`src/rtl/gc_pkg.sv`:
```
// rtl/gc_pkg.sv - shared reply types, default reply words and FSM encoding for the Gamecube responder
package gc_pkg;

    typedef enum logic [1:0] {
        GC_RESP_ID      = 2'd0,
        GC_RESP_STATUS  = 2'd1,
        GC_RESP_ORIGINS = 2'd2,
        GC_RESP_RSVD    = 2'd3
    } gc_resp_e;

    localparam logic [23:0] GC_DEFAULT_ID          = 24'h090000;
    localparam logic [79:0] GC_DEFAULT_CALIBRATION = 80'h00808080808000000202;

    localparam logic [6:0] GC_LEN_ID      = 7'd24;
    localparam logic [6:0] GC_LEN_STATUS  = 7'd64;
    localparam logic [6:0] GC_LEN_ORIGINS = 7'd80;

    typedef enum logic [3:0] {
        ST_IDLE,
        ST_LOAD,
        ST_FETCH,
        ST_WAIT_TX,
        ST_SEND,
        ST_STOP_WAIT,
        ST_STOP_SEND,
        ST_STOP_DRAIN,
        ST_DONE
    } gc_tx_state_e;

    // Reply length in bits; the reserved code never reaches the serializer.
    function automatic logic [6:0] gc_reply_len(input gc_resp_e t);
        case (t)
            GC_RESP_ID:      return GC_LEN_ID;
            GC_RESP_STATUS:  return GC_LEN_STATUS;
            GC_RESP_ORIGINS: return GC_LEN_ORIGINS;
            default:         return 7'd0;
        endcase
    endfunction

endpackage

```
`src/rtl/gc_state_fetch.sv`:
```
// rtl/gc_state_fetch.sv - one-bit request/ack/timeout handshake towards the state RAM arbiter
module gc_state_fetch #(
    parameter int ACK_TIMEOUT = 255
) (
    input  logic       clk,
    input  logic       reset,
    input  logic       start,
    input  logic       cancel,
    input  logic [5:0] addr,
    input  logic       state_data,
    input  logic       state_ack,
    output logic       state_request,
    output logic [5:0] state_addr,
    output logic       bit_value,
    output logic       bit_valid,
    output logic       timeout
);

    localparam int CW = $clog2(ACK_TIMEOUT + 1);

    logic          req_q, req_d;
    logic [5:0]    addr_q, addr_d;
    logic [CW-1:0] cnt_q, cnt_d;
    logic          bit_q, bit_d;
    logic          valid_q, valid_d;
    logic          timeout_q, timeout_d;

    // Hold the request until ack or until the wait budget runs out; a late ack after cancel is ignored.
    always_comb begin
        req_d     = req_q;
        addr_d    = addr_q;
        cnt_d     = cnt_q;
        bit_d     = bit_q;
        valid_d   = valid_q;
        timeout_d = 1'b0;
        if (cancel) begin
            req_d   = 1'b0;
            valid_d = 1'b0;
            cnt_d   = '0;
            addr_d  = '0;
        end else if (start) begin
            req_d   = 1'b1;
            addr_d  = addr;
            cnt_d   = '0;
            valid_d = 1'b0;
        end else if (req_q) begin
            if (state_ack) begin
                bit_d   = state_data;
                valid_d = 1'b1;
                req_d   = 1'b0;
            end else if (cnt_q == CW'(ACK_TIMEOUT - 1)) begin
                bit_d     = 1'b0;
                valid_d   = 1'b1;
                req_d     = 1'b0;
                timeout_d = 1'b1;
            end else begin
                cnt_d = cnt_q + 1'b1;
            end
        end
    end

    // Handshake state registers.
    always_ff @(posedge clk or posedge reset) begin
        if (reset) begin
            req_q     <= 1'b0;
            addr_q    <= '0;
            cnt_q     <= '0;
            bit_q     <= 1'b0;
            valid_q   <= 1'b0;
            timeout_q <= 1'b0;
        end else begin
            req_q     <= req_d;
            addr_q    <= addr_d;
            cnt_q     <= cnt_d;
            bit_q     <= bit_d;
            valid_q   <= valid_d;
            timeout_q <= timeout_d;
        end
    end

    assign state_request = req_q;
    assign state_addr    = addr_q;
    assign bit_value     = bit_q;
    assign bit_valid     = valid_q;
    assign timeout       = timeout_q;

endmodule

```
`src/rtl/gc_response_tx.sv`:
```
// rtl/gc_response_tx.sv - serializes ID/status/origins replies MSB-first to the bit generator
module gc_response_tx
    import gc_pkg::*;
#(
    parameter logic [23:0] CONTROLLER_ID          = GC_DEFAULT_ID,
    parameter logic [79:0] CONTROLLER_CALIBRATION = GC_DEFAULT_CALIBRATION,
    parameter int          ACK_TIMEOUT            = 255
) (
    input  logic       clk,
    input  logic       reset,
    input  logic       start,
    input  logic [1:0] resp_type,
    input  logic       abort,
    output logic       busy,
    output logic       done,
    output logic       timeout_err,
    output logic [5:0] state_addr,
    output logic       state_request,
    input  logic       state_data,
    input  logic       state_ack,
    input  logic       tx_busy,
    output logic       tx_data,
    output logic       tx_strobe,
    output logic       tx_stop
);

    gc_tx_state_e state_q, state_d;
    gc_resp_e     type_q, type_d;
    logic [79:0]  shift_q, shift_d;
    logic [6:0]   count_q, count_d;
    logic         guard_q, guard_d;
    logic         timeout_err_q, timeout_err_d;

    logic         fetch_start, fetch_cancel;
    logic [5:0]   fetch_addr;
    logic         fetch_bit, fetch_valid, fetch_timeout;

    logic         is_status, cur_bit, bit_ready, tx_free;
    logic [6:0]   last_idx;

    assign is_status  = (type_q == GC_RESP_STATUS);
    assign cur_bit    = is_status ? fetch_bit : shift_q[79];
    assign bit_ready  = !is_status || fetch_valid;
    // The generator raises tx_busy one cycle after a strobe, so that cycle is not trusted.
    assign tx_free    = !guard_q && !tx_busy;
    assign last_idx   = gc_reply_len(type_q) - 7'd1;
    assign fetch_addr = count_d[5:0];

    gc_state_fetch #(
        .ACK_TIMEOUT(ACK_TIMEOUT)
    ) u_fetch (
        .clk          (clk),
        .reset        (reset),
        .start        (fetch_start),
        .cancel       (fetch_cancel),
        .addr         (fetch_addr),
        .state_data   (state_data),
        .state_ack    (state_ack),
        .state_request(state_request),
        .state_addr   (state_addr),
        .bit_value    (fetch_bit),
        .bit_valid    (fetch_valid),
        .timeout      (fetch_timeout)
    );

    // Reply FSM: next state, datapath updates and tx handshake outputs.
    always_comb begin
        state_d       = state_q;
        type_d        = type_q;
        shift_d       = shift_q;
        count_d       = count_q;
        guard_d       = 1'b0;
        timeout_err_d = timeout_err_q | fetch_timeout;
        fetch_start   = 1'b0;
        fetch_cancel  = 1'b0;
        busy          = (state_q != ST_IDLE);
        done          = 1'b0;
        tx_strobe     = 1'b0;
        tx_stop       = 1'b0;
        tx_data       = 1'b0;
        if (state_q != ST_IDLE && abort) begin
            state_d      = ST_IDLE;
            fetch_cancel = 1'b1;
        end else begin
            case (state_q)
                ST_IDLE: begin
                    if (start && !abort && resp_type != GC_RESP_RSVD) begin
                        type_d        = gc_resp_e'(resp_type);
                        count_d       = 7'd0;
                        timeout_err_d = 1'b0;
                        state_d       = ST_LOAD;
                    end
                end
                ST_LOAD: begin
                    case (type_q)
                        GC_RESP_ID: begin
                            shift_d = {CONTROLLER_ID, 56'd0};
                            state_d = ST_WAIT_TX;
                        end
                        GC_RESP_ORIGINS: begin
                            shift_d = CONTROLLER_CALIBRATION;
                            state_d = ST_WAIT_TX;
                        end
                        default: begin
                            fetch_start = 1'b1;
                            state_d     = ST_FETCH;
                        end
                    endcase
                end
                ST_FETCH: begin
                    if (fetch_valid) state_d = ST_WAIT_TX;
                end
                ST_WAIT_TX: begin
                    if (tx_free && bit_ready) state_d = ST_SEND;
                end
                ST_SEND: begin
                    tx_strobe = 1'b1;
                    tx_data   = cur_bit;
                    guard_d   = 1'b1;
                    if (count_q == last_idx) begin
                        state_d = ST_STOP_WAIT;
                    end else begin
                        count_d     = count_q + 7'd1;
                        shift_d     = {shift_q[78:0], 1'b0};
                        fetch_start = is_status;
                        state_d     = ST_WAIT_TX;
                    end
                end
                ST_STOP_WAIT: begin
                    if (tx_free) state_d = ST_STOP_SEND;
                end
                ST_STOP_SEND: begin
                    tx_stop = 1'b1;
                    guard_d = 1'b1;
                    state_d = ST_STOP_DRAIN;
                end
                ST_STOP_DRAIN: begin
                    if (tx_free) state_d = ST_DONE;
                end
                ST_DONE: begin
                    done    = 1'b1;
                    state_d = ST_IDLE;
                end
                default: state_d = ST_IDLE;
            endcase
        end
    end

    // FSM and datapath registers.
    always_ff @(posedge clk or posedge reset) begin
        if (reset) begin
            state_q       <= ST_IDLE;
            type_q        <= GC_RESP_ID;
            shift_q       <= '0;
            count_q       <= '0;
            guard_q       <= 1'b0;
            timeout_err_q <= 1'b0;
        end else begin
            state_q       <= state_d;
            type_q        <= type_d;
            shift_q       <= shift_d;
            count_q       <= count_d;
            guard_q       <= guard_d;
            timeout_err_q <= timeout_err_d;
        end
    end

    assign timeout_err = timeout_err_q;

endmodule

```
`config.mk`:
```
export PLATFORM = asap7
export DESIGN_NAME = gc_response_tx
export DESIGN_NICKNAME = d
export VERILOG_FILES = /design/src/rtl/gc_pkg.sv /design/src/rtl/gc_state_fetch.sv /design/src/rtl/gc_response_tx.sv
export SDC_FILE = /design/constraint.sdc
export NUM_CORES = 1
export LEC_CHECK = 0
export ABC_AREA = 0
export BUFFER_PORTS_ARGS = -buffer_cell BUFx2_ASAP7_75t_R
export CAP_MARGIN = 20
export CORE_ASPECT_RATIO = 0.7
export CORE_MARGIN = 1
export CORE_UTILIZATION = 39
export CORNER = WC
export DETAILED_ROUTE_END_ITERATION = 7
export PLACE_DENSITY = 0.59
export SLEW_MARGIN = 20
export SYNTH_ARGS = -nofsm -noshare
export SYNTH_HDL_FRONTEND = slang
export SYNTH_SLANG_ARGS = --single-unit
```
`constraint.sdc`:
```
# times in ps, capacitances in fF
create_clock -name clk -period 750 [get_ports clk]
set_input_delay 112.5 -clock clk [delete_from_list [all_inputs] [get_ports clk]]
set_output_delay 112.5 -clock clk [all_outputs]
set_load 1 [all_outputs]
```
==> impl_metrics.yaml, run 1 <==
outcome:
  outcome: "finished, final reports clean"
floorplan:
  fp.dieW_um: 18.7
  die_h_um: 13.7
  start_util_pct: 40.4
  die_area_um2: 256
  core.rowCount: 42
  core_area_um2: 189
  ioPinCount: 22
detailed_routing:
  vias_per_cell: 7.36
  routedWlPerCell_um: 1.99
  drtIter0Drc: 105
  vias: 4627
  dr_wl_m4_um: 98
  postRouteAntennaNets: 0
  drt-total-wl_um: 1250
  first_pass_iters: 4
  drt-m2-wl_um: 586
  m3_length_um: 538
  drc: 0
worst_setup_path:
  cp-start-kind: "flop"
  path_max_fanout: 20
  reg2reg_depth: 6
  rrSetupSlack_ps: 122
  worstSetupEndpointType: "flop"
  crit_type: "reg -> reg"
  worstPathArrival_ps: 716
  required_ps: 838
logic_synthesis:
  synth_compound_area_share_pct: 25.9
  syn_inst: 422
  yosys.cell_types.count: 38
  synth_comb_area_leader: "compound AO/OA/AOI/OAI gates"
  synth-simple-area-share_pct: 10.4
  synth_xor_area_share_pct: 1.07
  ys_seq_area_share_pct: 55.8
  synth_area_um2: 76.1
  yosys_warnings: 1
  postSynthAreaPerCell_um2: 0.180
  ys_ff_latch: 112
  synth_fa_ha_area_share_pct: 0
clocking:
  numCtsBuffers: 9
  clkLatencyLatePin_ps: 98
  clock_sinks: 112
  clockRootBuffer: "BUFx4"
  cts.path.max_buffers: 2
  path_clk_slew_ps: 46
  cts_tree: "built"
  h-tree-depth: 3
  post-cts-setup-buffers: 0
  ctsResizeCount: 0
  cts_hold_buf: 0
global_routing:
  grt_overflow: 0
  grt_max_degree: 62
  grt_pass1_vias: 4122
  grt_use_total_pct: 6.17
  grt_pass1_wl_um: 2080
sta:
  setup_tns_ps: 0
  layout_min_cycle_time_ps: 628
  fin_crit_sh_pct: 83.7
  hold_viol_final: 0
  tightest_slew_ps: 218
  slew_headroom_pct: 32.0
  rsz0062_at_grt: "no"
  finalSetupViolations: 0
  fin_skew_ps: 7.75
  fmax_ghz: 1.59
  slew_viol_final: 0
job:
  maxCapViolations: 0
power_and_ir_drop:
  totalPowerFinal_w: 0.000486
  leakagePower_nw: 735
  power.density_nw_per_um2: 5780
  vdd_drop_max_mv: 2.13
final_layout:
  nNetsFinal: 550
  antenna_cells: 0
  multi_input_area_um2: 28.5
  fin_util_pct: 44.6
  seqCellArea_um2: 42.5
  n_fill_cell: 897
  area_growth_pct: 10.4
  drive_gt1_share_pct: 20.2
placement:
  hpwl_um: 841
  finalWeightedCongestion: 0.586
  io_buffers: 21
hold_path:
  min_path_type: "in -> reg"
  hold_depth: 2
[synthesized netlist by cell type (all sizes together)]
master,count,area (um2)
AND2,13,1.14
AND3,12,1.63
AND4,4,0.423
AND5,2,0.233
AO21,27,2.38
AO211,1,0.233
AO221,3,0.467
AO32,2,0.233
AOI21,17,1.98
AOI211,1,0.175
AOI221,1,0.204
BUF,32,3.53
DFFASRHQN,112,42.5
INV,37,1.63
NAND2,12,1.05
NAND3,1,0.160
NOR2,8,0.700
NOR3,1,0.160
OA21,14,1.43
OA211,15,1.75
OA31,1,0.219
OAI21,4,0.467
OAI22,70,10.2
OR2,7,0.612
OR3,12,1.05
OR4,5,0.510
OR5,2,0.233
TIEHI,1,0.0437
XOR2,5,0.816
[kinds of logic after synthesis]
| group | Yosys count |
|---|---|
| compound gates | 156 |
| xor+xnor | 5 |
| buf+inv | 69 |
| flops | 112 |
| other cells | 1 |
| simple gates | 79 |
[critical path: stages (launching register included)]
cell and delay (ps):
DFFASRHQNx1 153, AND4x2 91, OR2x2 71, OAI21x1 36, AOI21x1 78, BUFx2 133
OAI22x1 41
[state kept, by name, indices dropped and copies added (netlist names)]
signal	cells
count_q	7
guard_q	1
shift_q	79
state_q	4
timeout_err	1
type_q	2
u_fetch.bit_valid	1
u_fetch.bit_value	1
u_fetch.cnt_q	8
u_fetch.state_addr	6
u_fetch.state_request	1
u_fetch.timeout	1
[stage by stage]
stage	area [um2]	worst slack [ps]	cells	hold WS [ps]
floorplan	81.0	109	533	78.8
global placement	82.2	151	614	82.8
detailed placement	82.2	138	614	83.3
CTS	84.0	133	629	37.6
global route	84.0	104	629	34.7
finish	84.0	122	629	42.7
[final cells by class]
cell class,instances,share of cell area [%]
Clock buffer,12,1.51
Clock inverter,3,0.607
Inverter,37,2.00
Multi-Input combinational cell,240,33.9
Sequential cell,112,50.5
Tap cell,84,2.92
Tie cell,112,5.83
Timing Repair Buffer,29,2.74
[worst paths after layout]
kind | start | endpoint
setup / recovery | state_q[0] | shift_q[33]
min in group asynchronous | reset | shift_q[12]
setup reg to reg | state_q[0] | shift_q[33]
max in group asynchronous | reset | shift_q[69]
hold / removal | resp_type[0] | type_q[0]
hold reg to reg | shift_q[50] | shift_q[51]
[cells in the final DEF (no fill, tap or decap), drive strengths merged]
cell | synthesis | final
AO211 | 1 | 1
AO221 | 3 | 3
OR4 | 5 | 5
NAND3 | 1 | 1
AND3 | 12 | 12
CKINVDC | 0 | 1
OA211 | 15 | 15
OA21 | 14 | 14
AO32 | 2 | 2
AND2 | 13 | 13
AOI211 | 1 | 1
XOR2 | 5 | 5
AO21 | 27 | 27
OA31 | 1 | 1
NOR2 | 8 | 8
DFFASRHQN | 112 | 112
OR3 | 12 | 12
OAI22 | 70 | 70
OAI21 | 4 | 4
NAND2 | 12 | 12
AOI21 | 17 | 17
AOI221 | 1 | 1
INV | 37 | 39
TIEHI | 1 | 112
OR5 | 2 | 2
AND4 | 4 | 4
OR2 | 7 | 7
AND5 | 2 | 2
BUF | 32 | 41
NOR3 | 1 | 1
[routing by layer]
| metal | global-route usage, % | part of all wire (%) |
|---|---|---|
| M6 | 0 | 0 |
| M4 | 2.23 | 7.8 |
| M2 | 17.6 | 47 |
| M3 | 9.67 | 43 |
| M7 | 0 | 0 |
| M5 | 1.37 | 2.2 |
[where the power goes]
part	switching (W)	leakage [nW]	internal [W]
sequential	0.0000499	220	0.000178
clock	0.0000437	26.1	0.0000255
combinational	0.000107	488	0.0000810
No activity file was read; power rests on OpenSTA's default activity.
==> run 2: changes to the inputs <==
ABC_AREA = 1   (was 0)
PLACE_DENSITY = 0.61   (was 0.59)
clock period = 520 ps   (was 750 ps; I/O delays follow)
==> run 2 against run 1 <==
- largest power group is now combinational logic
- maximum frequency rose by 25%
- cell area is 11% higher
- sequential share of layout area decreased by 5.0 points
==> impl_metrics.yaml, run 2 <==
worst_setup_path:
  path_max_fanout: 13
  required_ps: 589
  crit_type: "reg -> reg"
  crit_path_top_delay_cell: "DFFASRHQNx1"
  timing.critical_path.slowest_cell_delay_ps: 128
  worstPathArrival_ps: 571
  worstSetupEndpointType: "flop"
  worstPathCellList: "INVx2, NOR2x1, AND2x4, AO21x1, NAND2x1, NOR2x2, BUFx6f, BUFx2, OAI21x1"
  cp-start-kind: "flop"
  path_delay_family: "simple AND/OR/NAND/NOR gates"
  worst-path-buf-inv: 3
clocking:
  numCtsBuffers: 9
  h-tree-depth: 3
  path_clk_slew_ps: 51
  clock_sinks: 112
  clockRootBuffer: "BUFx4"
  cts.path.max_buffers: 2
  clkLatencyLatePin_ps: 102
  cts_tree: "built"
floorplan:
  start_util_pct: 40.2
  fp.dieW_um: 19.4
  die_area_um2: 276
  core.rowCount: 44
  ioPinCount: 22
  die_h_um: 14.2
  core_area_um2: 207
logic_synthesis:
  ys_ff_latch: 112
  synth_area_leaders: "DFFASRHQNx1, OAI21x1, OR3x1, NAND2x1, AO21x1"
  synthArstFlopShare_pct: 100
  ys_seq_area_share_pct: 51.2
  synth_top_area_share_pct: 51.2
  synth.most_common_cell: "DFFASRHQNx1"
  yosys.area.top_type: "DFFASRHQNx1"
  syn_inst: 529
  netlist_top_cells_count: "DFFASRHQNx1, OAI21x1, OR3x1"
  synth_flop_cell: "DFFASRHQNx1"
  yosys.cell_types.count: 33
  synth_area_um2: 83.0
  yosys_warnings: 1
  postSynthAreaPerCell_um2: 0.157
detailed_routing:
  drt-m2-wl_um: 626
  top_layer_used: "M5"
  vias: 5208
  vias_per_cell: 6.86
  routedWlPerCell_um: 1.85
  m3_length_um: 651
  postRouteAntennaNets: 0
  drt-total-wl_um: 1400
  first_pass_iters: 4
  drtIter0Drc: 135
  dr_wl_m4_um: 98
  drc: 0
sta:
  setup_tns_ps: 0
  slew_headroom_pct: 28.0
  rsz0062_at_grt: "no"
  layout_min_cycle_time_ps: 502
  hold_viol_final: 0
  tightest_slew_ps: 230
  fin_crit_sh_pct: 96.6
  hold_slack_ps: 5.22
  fmax_ghz: 1.99
  fin_skew_ps: 8.61
  slew_viol_final: 0
  finalSetupViolations: 0
hold_path:
  min_path_type: "in -> async"
final_layout:
  top_regs: "shift_q (79), u_fetch.cnt_q (8), count_q (7)"
  final_cell_mix: "DFFASRHQNx1, TIEHIx1, OAI21x1"
  antenna_cells: 0
  drive_gt1_share_pct: 16.8
  multi_input_area_um2: 35.2
  area_growth_pct: 12.4
  n_fill_cell: 1020
  regMostFlops: "shift_q"
  seqCellArea_um2: 42.5
  largest_reg_flops: 79
  nNetsFinal: 675
global_routing:
  grt_max_degree: 69
  grt_pass1_wl_um: 2350
  grt_overflow: 0
  grt_pass1_vias: 4837
  grt_use_total_pct: 6.54
job:
  maxCapViolations: 0
outcome:
  outcome: "finished, final reports clean"
placement:
  hpwl_um: 950
  finalWeightedCongestion: 0.551
  io_buffers: 21
power_and_ir_drop:
  leakagePower_nw: 926
  power.density_nw_per_um2: 7550
  vdd_drop_max_mv: 2.17
run 2: cell count changes after synthesis, moves of 14 or more:
cell | before | now
OAI21x1 | 4 | 90
OR3x1 | 12 | 68
OA211x2 | 15 | 1
NOR2x1 | 8 | 24
NAND2x1 | 12 | 43
OAI22x1 | 70 | 0
run 2: path summary, 6_finish.rpt:
check	start	end	slack, ps	cells past startpoint
worst max-delay path	state_q[3]	shift_q[59]	18	9
worst min-delay path	reset	shift_q[6]	5	2
worst max register to register	state_q[3]	shift_q[59]	18	9
worst min register to register	shift_q[65]	shift_q[65]	80	1
max in group asynchronous	reset	shift_q[7]	336	3
min in group clk	tx_busy	state_q[3]	26	3
run 2: per-layer routing:
layer | global-route usage (%) | vias up
M2 | 16.6 | 3043
M5 | 1.55 | 0
M6 | 0 | 0
M1 | - | 1916
M7 | 0 | -
M3 | 12.0 | 221
M4 | 1.82 | 28
run 2: report_power, final:
| group | leakage, nW | internal [W] | switching (W) |
|---|---|---|---|
| combinational | 680 | 0.000114 | 0.000194 |
| clock | 28.9 | 0.0000370 | 0.0000706 |
| sequential | 217 | 0.000243 | 0.0000438 |
| total | 926 | 0.000395 | 0.000308 |
run 2: worst register-to-register path: cells and delay by family, from the launching register on:
family / cells / stage delay (ps)
AND/OR/NAND/NOR: 4 / 144
AO/OA/AOI/OAI: 2 / 69
flip-flops: 1 / 128
buffers and inverters: 3 / 130
run 2: logic make-up after synthesis:
family | after synthesis | synth area share, %
buf+inv | 79 | 6.45
simple gates | 185 | 21.5
other cells | 1 | 0.0527
flops | 112 | 51.2
xor+xnor | 9 | 1.78
compound gates | 143 | 19.1
run 2: through the flow:
stage                     instances  utilization [%]  total power (W)  area [um2]  setup slack (ps)
after floorplan                 640                -         0.000575        87.8              56.1
after global placement          740             44.0         0.000596        90.8              28.6
after CTS                       757             45.0         0.000708        93.0              4.00
after global routing            759             45.1         0.000735        93.2              1.66
final                           759             45.1         0.000704        93.2              17.8
after detailed placement        740             44.0         0.000600        90.8              14.9
run 2: area by class of cell:
class                      count  area share [%]
clock buffer                  11            1.25
inverter                      50            2.52
clock inverter                 5            1.05
multi-input combinational    337            37.7
tie                          112            5.25
sequential                   112            45.5
tap                           88            2.75
timing repair buffer          44            3.91
run 2: timing repair:
| item | CTS | global route |
|---|---|---|
| setup buffers | 1 | 0 |
| resized for setup | 0 | 1 |
| hold buffers | 0 | 2 |
| endpoints found under the setup margin | 1 | 1 |
| hold endpoints to repair | 0 | 2 |
| gates cloned | 0 | 0 |
